$ cat config.mk
export PLATFORM = ihp-sg13g2
export DESIGN_NAME = ddr_cmd_sched_flat
export DESIGN_NICKNAME = d
export VERILOG_FILES = /design/src/rtl/ddr_cmd_sched_if.sv /design/src/rtl/ddr_cmd_sched.sv /design/src/flat_wrapper.sv
export SDC_FILE = /design/constraint.sdc
export NUM_CORES = 2
export LEC_CHECK = 0
export ABC_AREA = 1
export BUFFER_PORTS_ARGS = -buffer_cell sg13g2_buf_2
export CORE_MARGIN = 17
export CORE_UTILIZATION = 54
export DETAILED_ROUTE_END_ITERATION = 8
export PLACE_DENSITY = 0.78
export SYNTH_ARGS = -nofsm -noshare
export SYNTH_HDL_FRONTEND = slang
export SYNTH_SLANG_ARGS = --single-unit
$ cat constraint.sdc
create_clock -name clk -period 1.2 [get_ports clk]
set_input_delay 0.06 -clock clk [delete_from_list [all_inputs] [get_ports clk]]
set_output_delay 0.06 -clock clk [all_outputs]
set_load 0.05 [all_outputs]
$ cat src/rtl/ddr_cmd_sched_if.sv
// Request/response and memory-side signal bundle for ddr_cmd_sched.
// slave is the scheduler; master is the traffic/DRAM side.
interface ddr_cmd_sched_if #(
  parameter int DATA_W = 64,
  parameter int ADDR_W = 32,
  parameter int DEPTH  = 8,
  parameter int BURST  = 2
);
  localparam int LW = $clog2(DEPTH + 1);

  logic                      req_valid;
  logic                      req_ready;
  logic                      req_we;
  logic [ADDR_W-1:0]         req_addr;
  logic [DATA_W*BURST-1:0]   req_wdata;
  logic                      rsp_valid;
  logic [ADDR_W-1:0]         rsp_addr;
  logic [DATA_W*BURST-1:0]   rsp_rdata;
  logic                      boot_done;
  logic [LW-1:0]             fifo_level;
  logic                      mem_cmd_valid;
  logic                      mem_cmd_we;
  logic [ADDR_W-1:0]         mem_cmd_addr;
  logic [DATA_W-1:0]         mem_dq_out;
  logic                      mem_dq_oe;
  logic                      mem_dqs_out;
  logic [DATA_W-1:0]         mem_dq_in;

  modport master (
    output req_valid, req_we, req_addr, req_wdata, mem_dq_in,
    input  req_ready, rsp_valid, rsp_addr, rsp_rdata, boot_done,
    input  fifo_level, mem_cmd_valid, mem_cmd_we, mem_cmd_addr,
    input  mem_dq_out, mem_dq_oe, mem_dqs_out
  );

  modport slave (
    input  req_valid, req_we, req_addr, req_wdata, mem_dq_in,
    output req_ready, rsp_valid, rsp_addr, rsp_rdata, boot_done,
    output fifo_level, mem_cmd_valid, mem_cmd_we, mem_cmd_addr,
    output mem_dq_out, mem_dq_oe, mem_dqs_out
  );
endinterface

$ cat src/rtl/ddr_cmd_sched.sv
// In-order DDR command scheduler: request FIFO, boot delay,
// one access at a time with burst write beats and read capture.
module ddr_cmd_sched #(
  parameter int DATA_W      = 64,
  parameter int ADDR_W      = 32,
  parameter int DEPTH       = 8,
  parameter int BURST       = 2,
  parameter int RD_LAT      = 2,
  parameter int BOOT_CYCLES = 16
) (
  input logic           clk,
  input logic           rst,
  ddr_cmd_sched_if.slave bus
);
  localparam int BW   = DATA_W * BURST;
  localparam int PW   = $clog2(DEPTH);
  localparam int LW   = $clog2(DEPTH + 1);
  localparam int CMAX = (BOOT_CYCLES > RD_LAT + BURST) ?
                        BOOT_CYCLES : RD_LAT + BURST;
  localparam int CW   = $clog2(CMAX + 1);

  typedef enum logic [2:0] {
    S_RESET, S_BOOT, S_IDLE, S_WRITE,
    S_WRITE_2, S_READ, S_READ_2, S_RESP
  } state_t;

  state_t            state_q, state_d;
  logic [CW-1:0]     cnt_q, cnt_d;
  logic [PW-1:0]     wr_ptr_q, wr_ptr_d;
  logic [PW-1:0]     rd_ptr_q, rd_ptr_d;
  logic [LW-1:0]     lvl_q, lvl_d;
  logic              boot_done_q, boot_done_d;
  logic              cmd_we_q, cmd_we_d;
  logic [ADDR_W-1:0] cmd_addr_q, cmd_addr_d;
  logic [BW-1:0]     wdata_q, wdata_d;
  logic [DATA_W-1:0] dq_q, dq_d;
  logic              dqs_q, dqs_d;
  logic [BW-1:0]     rd_buf_q, rd_buf_d;
  logic [ADDR_W-1:0] rsp_addr_q, rsp_addr_d;
  logic [BW-1:0]     rsp_data_q, rsp_data_d;
  logic              push, pop, ready;

  logic              f_we_q   [DEPTH];
  logic [ADDR_W-1:0] f_addr_q [DEPTH];
  logic [BW-1:0]     f_data_q [DEPTH];

  assign ready = rst && (lvl_q < LW'(DEPTH));
  assign push  = bus.req_valid && ready;

  // FIFO storage; occupancy is tracked by the pointers and level
  always_ff @(posedge clk) begin
    if (push) begin
      f_we_q[wr_ptr_q]   <= bus.req_we;
      f_addr_q[wr_ptr_q] <= bus.req_addr;
      f_data_q[wr_ptr_q] <= bus.req_wdata;
    end
  end

  // FIFO pointer and level update
  always_comb begin
    wr_ptr_d = wr_ptr_q;
    rd_ptr_d = rd_ptr_q;
    lvl_d    = lvl_q;
    if (push) wr_ptr_d = wr_ptr_q + 1'b1;
    if (pop)  rd_ptr_d = rd_ptr_q + 1'b1;
    if (push && !pop) lvl_d = lvl_q + 1'b1;
    if (!push && pop) lvl_d = lvl_q - 1'b1;
  end

  // Sequencer: boot, pop, command, burst beats, read capture
  always_comb begin
    state_d     = state_q;
    cnt_d       = cnt_q;
    boot_done_d = boot_done_q;
    cmd_we_d    = cmd_we_q;
    cmd_addr_d  = cmd_addr_q;
    wdata_d     = wdata_q;
    dq_d        = dq_q;
    dqs_d       = dqs_q;
    rd_buf_d    = rd_buf_q;
    rsp_addr_d  = rsp_addr_q;
    rsp_data_d  = rsp_data_q;
    pop         = 1'b0;
    unique case (state_q)
      S_RESET: begin
        state_d = S_BOOT;
        cnt_d   = '0;
      end
      S_BOOT: begin
        if (cnt_q == CW'(BOOT_CYCLES - 1)) begin
          state_d     = S_IDLE;
          boot_done_d = 1'b1;
        end else begin
          cnt_d = cnt_q + 1'b1;
        end
      end
      S_IDLE: begin
        if (lvl_q != '0) begin
          pop        = 1'b1;
          cmd_we_d   = f_we_q[rd_ptr_q];
          cmd_addr_d = f_addr_q[rd_ptr_q];
          wdata_d    = f_data_q[rd_ptr_q];
          state_d    = f_we_q[rd_ptr_q] ? S_WRITE : S_READ;
        end
      end
      S_WRITE: begin
        state_d = S_WRITE_2;
        cnt_d   = '0;
        dq_d    = wdata_q[DATA_W-1:0];
        dqs_d   = ~dqs_q;
      end
      S_WRITE_2: begin
        if (cnt_q == CW'(BURST - 1)) begin
          state_d = S_IDLE;
        end else begin
          cnt_d = cnt_q + 1'b1;
          dq_d  = wdata_q[(int'(cnt_q) + 1) * DATA_W +: DATA_W];
          dqs_d = ~dqs_q;
        end
      end
      S_READ: begin
        state_d = S_READ_2;
        cnt_d   = '0;
      end
      S_READ_2: begin
        cnt_d = cnt_q + 1'b1;
        if (int'(cnt_q) >= RD_LAT - 1)
          rd_buf_d[(int'(cnt_q) - RD_LAT + 1) * DATA_W +: DATA_W] =
            bus.mem_dq_in;
        if (cnt_q == CW'(RD_LAT + BURST - 2)) begin
          state_d    = S_RESP;
          rsp_addr_d = cmd_addr_q;
          rsp_data_d = rd_buf_d;
        end
      end
      S_RESP: state_d = S_IDLE;
      default: state_d = S_RESET;
    endcase
  end

  // State and datapath registers, cleared asynchronously
  always_ff @(posedge clk or negedge rst) begin
    if (!rst) begin
      state_q     <= S_RESET;
      cnt_q       <= '0;
      wr_ptr_q    <= '0;
      rd_ptr_q    <= '0;
      lvl_q       <= '0;
      boot_done_q <= 1'b0;
      cmd_we_q    <= 1'b0;
      cmd_addr_q  <= '0;
      wdata_q     <= '0;
      dq_q        <= '0;
      dqs_q       <= 1'b0;
      rd_buf_q    <= '0;
      rsp_addr_q  <= '0;
      rsp_data_q  <= '0;
    end else begin
      state_q     <= state_d;
      cnt_q       <= cnt_d;
      wr_ptr_q    <= wr_ptr_d;
      rd_ptr_q    <= rd_ptr_d;
      lvl_q       <= lvl_d;
      boot_done_q <= boot_done_d;
      cmd_we_q    <= cmd_we_d;
      cmd_addr_q  <= cmd_addr_d;
      wdata_q     <= wdata_d;
      dq_q        <= dq_d;
      dqs_q       <= dqs_d;
      rd_buf_q    <= rd_buf_d;
      rsp_addr_q  <= rsp_addr_d;
      rsp_data_q  <= rsp_data_d;
    end
  end

  assign bus.req_ready     = ready;
  assign bus.fifo_level    = lvl_q;
  assign bus.boot_done     = boot_done_q;
  assign bus.mem_cmd_valid = (state_q == S_WRITE) || (state_q == S_READ);
  assign bus.mem_cmd_we    = cmd_we_q;
  assign bus.mem_cmd_addr  = cmd_addr_q;
  assign bus.mem_dq_out    = dq_q;
  assign bus.mem_dq_oe     = (state_q == S_WRITE_2);
  assign bus.mem_dqs_out   = dqs_q;
  assign bus.rsp_valid     = (state_q == S_RESP);
  assign bus.rsp_addr      = rsp_addr_q;
  assign bus.rsp_rdata     = rsp_data_q;
endmodule

$ cat src/flat_wrapper.sv
// flat-port wrapper written by rule: the top's interface ports become plain ports
module ddr_cmd_sched_flat 
#(
  parameter int DATA_W      = 64,
  parameter int ADDR_W      = 32,
  parameter int DEPTH       = 8,
  parameter int BURST       = 2,
  parameter int RD_LAT      = 2,
  parameter int BOOT_CYCLES = 16
)
  (clk, rst, bus_req_valid, bus_req_we, bus_req_addr, bus_req_wdata, bus_mem_dq_in, bus_req_ready, bus_rsp_valid, bus_rsp_addr, bus_rsp_rdata, bus_boot_done, bus_fifo_level, bus_mem_cmd_valid, bus_mem_cmd_we, bus_mem_cmd_addr, bus_mem_dq_out, bus_mem_dq_oe, bus_mem_dqs_out);
  ddr_cmd_sched_if #(.DATA_W(DATA_W), .ADDR_W(ADDR_W), .DEPTH(DEPTH), .BURST(BURST)) bus_i ();
  input logic clk;
  input logic rst;
  input wire logic [$bits(bus_i.req_valid)-1:0] bus_req_valid;
  input wire logic [$bits(bus_i.req_we)-1:0] bus_req_we;
  input wire logic [$bits(bus_i.req_addr)-1:0] bus_req_addr;
  input wire logic [$bits(bus_i.req_wdata)-1:0] bus_req_wdata;
  input wire logic [$bits(bus_i.mem_dq_in)-1:0] bus_mem_dq_in;
  output wire logic [$bits(bus_i.req_ready)-1:0] bus_req_ready;
  output wire logic [$bits(bus_i.rsp_valid)-1:0] bus_rsp_valid;
  output wire logic [$bits(bus_i.rsp_addr)-1:0] bus_rsp_addr;
  output wire logic [$bits(bus_i.rsp_rdata)-1:0] bus_rsp_rdata;
  output wire logic [$bits(bus_i.boot_done)-1:0] bus_boot_done;
  output wire logic [$bits(bus_i.fifo_level)-1:0] bus_fifo_level;
  output wire logic [$bits(bus_i.mem_cmd_valid)-1:0] bus_mem_cmd_valid;
  output wire logic [$bits(bus_i.mem_cmd_we)-1:0] bus_mem_cmd_we;
  output wire logic [$bits(bus_i.mem_cmd_addr)-1:0] bus_mem_cmd_addr;
  output wire logic [$bits(bus_i.mem_dq_out)-1:0] bus_mem_dq_out;
  output wire logic [$bits(bus_i.mem_dq_oe)-1:0] bus_mem_dq_oe;
  output wire logic [$bits(bus_i.mem_dqs_out)-1:0] bus_mem_dqs_out;
  assign bus_i.req_valid = bus_req_valid;
  assign bus_i.req_we = bus_req_we;
  assign bus_i.req_addr = bus_req_addr;
  assign bus_i.req_wdata = bus_req_wdata;
  assign bus_i.mem_dq_in = bus_mem_dq_in;
  assign bus_req_ready = bus_i.req_ready;
  assign bus_rsp_valid = bus_i.rsp_valid;
  assign bus_rsp_addr = bus_i.rsp_addr;
  assign bus_rsp_rdata = bus_i.rsp_rdata;
  assign bus_boot_done = bus_i.boot_done;
  assign bus_fifo_level = bus_i.fifo_level;
  assign bus_mem_cmd_valid = bus_i.mem_cmd_valid;
  assign bus_mem_cmd_we = bus_i.mem_cmd_we;
  assign bus_mem_cmd_addr = bus_i.mem_cmd_addr;
  assign bus_mem_dq_out = bus_i.mem_dq_out;
  assign bus_mem_dq_oe = bus_i.mem_dq_oe;
  assign bus_mem_dqs_out = bus_i.mem_dqs_out;
  ddr_cmd_sched #(.DATA_W(DATA_W), .ADDR_W(ADDR_W), .DEPTH(DEPTH), .BURST(BURST), .RD_LAT(RD_LAT), .BOOT_CYCLES(BOOT_CYCLES)) u_core (.clk(clk), .rst(rst), .bus(bus_i));
endmodule
==> impl_metrics.ini <==
[outcome]
status = finished, violations left
violations = fanout limit, setup timing

[clock_tree]
cts_buffers = 269
h-tree-depth = 5
max-clock-path-buffers = 4
clock-sinks = 1757
clockRootBuffer = buf_16
clkTransAtPathRegs_ns = 0.03
cts_tree = built
clock_latency_ns = 0.45

[critical_path]
critPathSlowestCell = nand3_1
path_buf_inv = 7
start_kind = flop
r2r-start = u_core.bus.fifo_level[3]
crit_type = flop to flop
cpPeakStageDelay_ns = 0.28
critPathLaunch = u_core.bus.fifo_level[3]
reg2reg_depth = 11
regToRegSetupSlack_ns = -0.47
r2r-end = u_core.f_data_q[0][18]
crit_fanout = 7
cp_common_cell = buf_8
crit_path_end_kind = flop
path_cells = inv_4, nand3_1, buf_8, buf_2, nor3_2, nand2_2, buf_1, buf_8, buf_16, buf_4, o21ai_1
crit_required_ns = 1.48
crit_arrival_ns = 1.95
critPathTopFamily = buffers and inverters

[synth]
synth_top_flop_cell = dfrbpq_1
netlist_top_cells_area = dfrbpq_1 (59%), o21ai_1 (11%), nand2_1 (7.9%)
synth_cells = 8365
yosys.area.top_type_share_pct = 59.0
synth-seq-cells = 1757
syn_area_per_cell_um2 = 17.4
yosysTopAreaCell = dfrbpq_1
yosysWarnings = 1
synth_area_um2 = 146000
synth_common_cells = dfrbpq_1 (1757), o21ai_1 (1734), nand2_1 (1582), nand3_1 (715), nand2b_1 (533)
synth.most_common_cell = dfrbpq_1
ys_seq_area_share_pct = 59.0
synth_cell_type_count = 31

[route]
wirelength_um = 379000
avgRoutedWirePerCell_um = 32.9
firstDrtPassIters = 5
viasPerCell = 6.36
drc_errors = 0
route.metal3.wl_um = 156000
wl_metal2_um = 189000
via_count = 73200
drtIter0Drc = 6398
detail-route-antenna-nets = 0
wl_metal4_um = 33800

[floorplan]
ioPinCount = 495
die-height_um = 554
num_rows = 137
die_w_um = 554
coreArea_um2 = 269000
dieArea_um2 = 307000
start_util_pct = 54.3
n_tap_cell = 0

[power]
power_density_nw_per_um2 = 1290
ir_worst_vdd_mv = 39.3
p_leak_uw = 6.56

[hold_path]
hold_end = u_core.bus.rsp_rdata[70]
min_path_type = primary input to flop
worstHoldStart = bus_mem_dq_in[6]
holdPathStages = 4

[timing]
fin_crit_sh_pct = 139
drv_fanout = 1
worst_slack_ns = -0.472
tightest_slew_ns = 0.411
setup_viol = 1749
finalMaxSlewViolations = 0
rsz0062_at_grt = true
finalHoldViolCount = 0
period_needed_ns = 1.67
worst_hold_slack_ns = 0.176
fmax_mhz = 598
fin_skew_ns = 0.0163
slew_headroom_pct = 83.6

[layout]
instances_no_fill = 11500
n_fill_cell = 10500
seqCellArea_um2 = 86100
drive_gt1_share_pct = 16.6
multi_input_area_um2 = 48200
fin_nets = 11700
diodes = 0
synthToLayoutAreaGrowth_pct = 33.2

[place]
hpwl_um = 260000
gp_congestion = 0.500
io_buffers = 494
pre_cts_ws_ns = -0.441
placedCellCount = 10900

[global_route]
antenna_found_initial = 0
grt_overflow = 0
grt_pass1_vias = 69400
grt_pass1_wl_um = 535000
grt_max_degree = 17
grt.total_usage_pct = 14.7

[flow_run]
maxCapViolCount = 0
==> routing by layer <==
metal   vias up  part of all wire (%)  global-route usage [%]
Metal1    34500                     -                       -
Metal2    34600                    50                    36.6
Metal3     4089                    41                    22.3
Metal4       95                   8.9                    1.24
Metal5        -                  0.21                  0.0286
==> kinds of logic (layout without fill, tap and decap cells) <==
| family | count (synthesis) | in the layout | synth area share (%) |
|---|---|---|---|
| mux | 128 | 128 | 1.59 |
| simple gates | 3061 | 3061 | 16.9 |
| buf+inv | 1167 | 3040 | 8.21 |
| xor+xnor | 8 | 8 | 0.0796 |
| compound gates | 2243 | 2243 | 14.3 |
| other cells | 1 | 1288 | 0.00497 |
| flops | 1757 | 1757 | 59.0 |
==> worst register-to-register path, stage by stage (launching register included) <==
cell      delay, ns
dfrbpq_2       0.19
inv_4          0.02
nand3_1        0.28
buf_8          0.17
buf_2          0.08
nor3_2         0.12
nand2_2        0.10
buf_1          0.10
buf_8          0.10
buf_16         0.08
buf_4          0.09
o21ai_1        0.17
==> worst max path at each step <==
stage / endpoint / slack (ns) / depth (start not counted)
after global placement: u_core.f_data_q[3][13] / -0.32 / 9
after floorplan: u_core.f_addr_q[1][0] / -0.06 / 12
after CTS: u_core.f_addr_q[0][22] / -0.33 / 12
after global routing: u_core.f_addr_q[0][21] / -0.55 / 12
after detailed placement: u_core.bus.rsp_rdata[38] / -0.44 / 11
final: u_core.f_data_q[0][18] / -0.47 / 11
==> final cells by class <==
cell class / count / share of cell area, %
Multi-Input combinational cell: 5440 / 24.8
Clock buffer: 273 / 6.37
Sequential cell: 1757 / 44.3
Tie cell: 1288 / 4.81
Timing Repair Buffer: 2264 / 18.3
Clock inverter: 2 / 0.00654
Inverter: 501 / 1.43
==> what timing repair did <==
action / 4_1_cts / 5_1_grt
pin swaps: 41 / 10
endpoints found under the hold margin: 1478 / 8
hold buffers: 226 / 1
endpoints found under the setup margin: 1682 / 1754
gates resized for setup: 310 / 402
setup buffers: 79 / 57
==> where the power goes <==
group          internal [µW]  switching [µW]
clock network          33100           17900
logic                  33200           44100
registers             113000            9420
==> placed cells by master (no fill, tap or decap), types with 3 or more instances in the layout <==
cell type / n
dlygate4sd3_1: 227
a21oi_2: 4
dfrbpq_2: 7
o21ai_1: 1734
nor2_2: 12
a21oi_1: 356
nor2_1: 192
nor2b_1: 3
nand2_2: 82
nand2b_1: 532
a221oi_1: 56
buf_4: 208
buf_2: 706
buf_16: 481
buf_8: 388
nand2_1: 1512
nor3_2: 6
a22oi_1: 93
dfrbpq_1: 1750
inv_1: 492
xnor2_1: 6
nand3_1: 715
tiehi: 1288
inv_2: 6
mux2_1: 128
buf_1: 527
inv_4: 3
==> state kept, by name, summed over array words and instances, names as in the netlist, 3 cells and up <==
signal,flops
u_core.state_q,3
u_core.f_we_q,8
u_core.cnt_q,5
u_core.rd_ptr_q,3
u_core.f_data_q,1024
u_core.bus.rsp_rdata,128
u_core.bus.mem_cmd_addr,32
u_core.bus.rsp_addr,32
u_core.rd_buf_q,64
u_core.wdata_q,128
u_core.bus.mem_dq_out,64
u_core.wr_ptr_q,3
u_core.f_addr_q,256
u_core.bus.fifo_level,4
==> per-stage QoR <==
stage / TNS (ns) / area [µm²] / util [%] / total power [µW]
2_1_floorplan: -17.05 / 156000 / - / 161000
3_3_place_gp: -323.02 / 170000 / 63.0 / 187000
3_5_place_dp: -373.99 / 170000 / 63.1 / 190000
4_1_cts: -333.48 / 189000 / 70.4 / 244000
5_1_grt: -667.46 / 194000 / 72.3 / 259000
6_report: -526.73 / 194000 / 72.3 / 250000
Note: power is estimated with default switching activity, not from simulation.
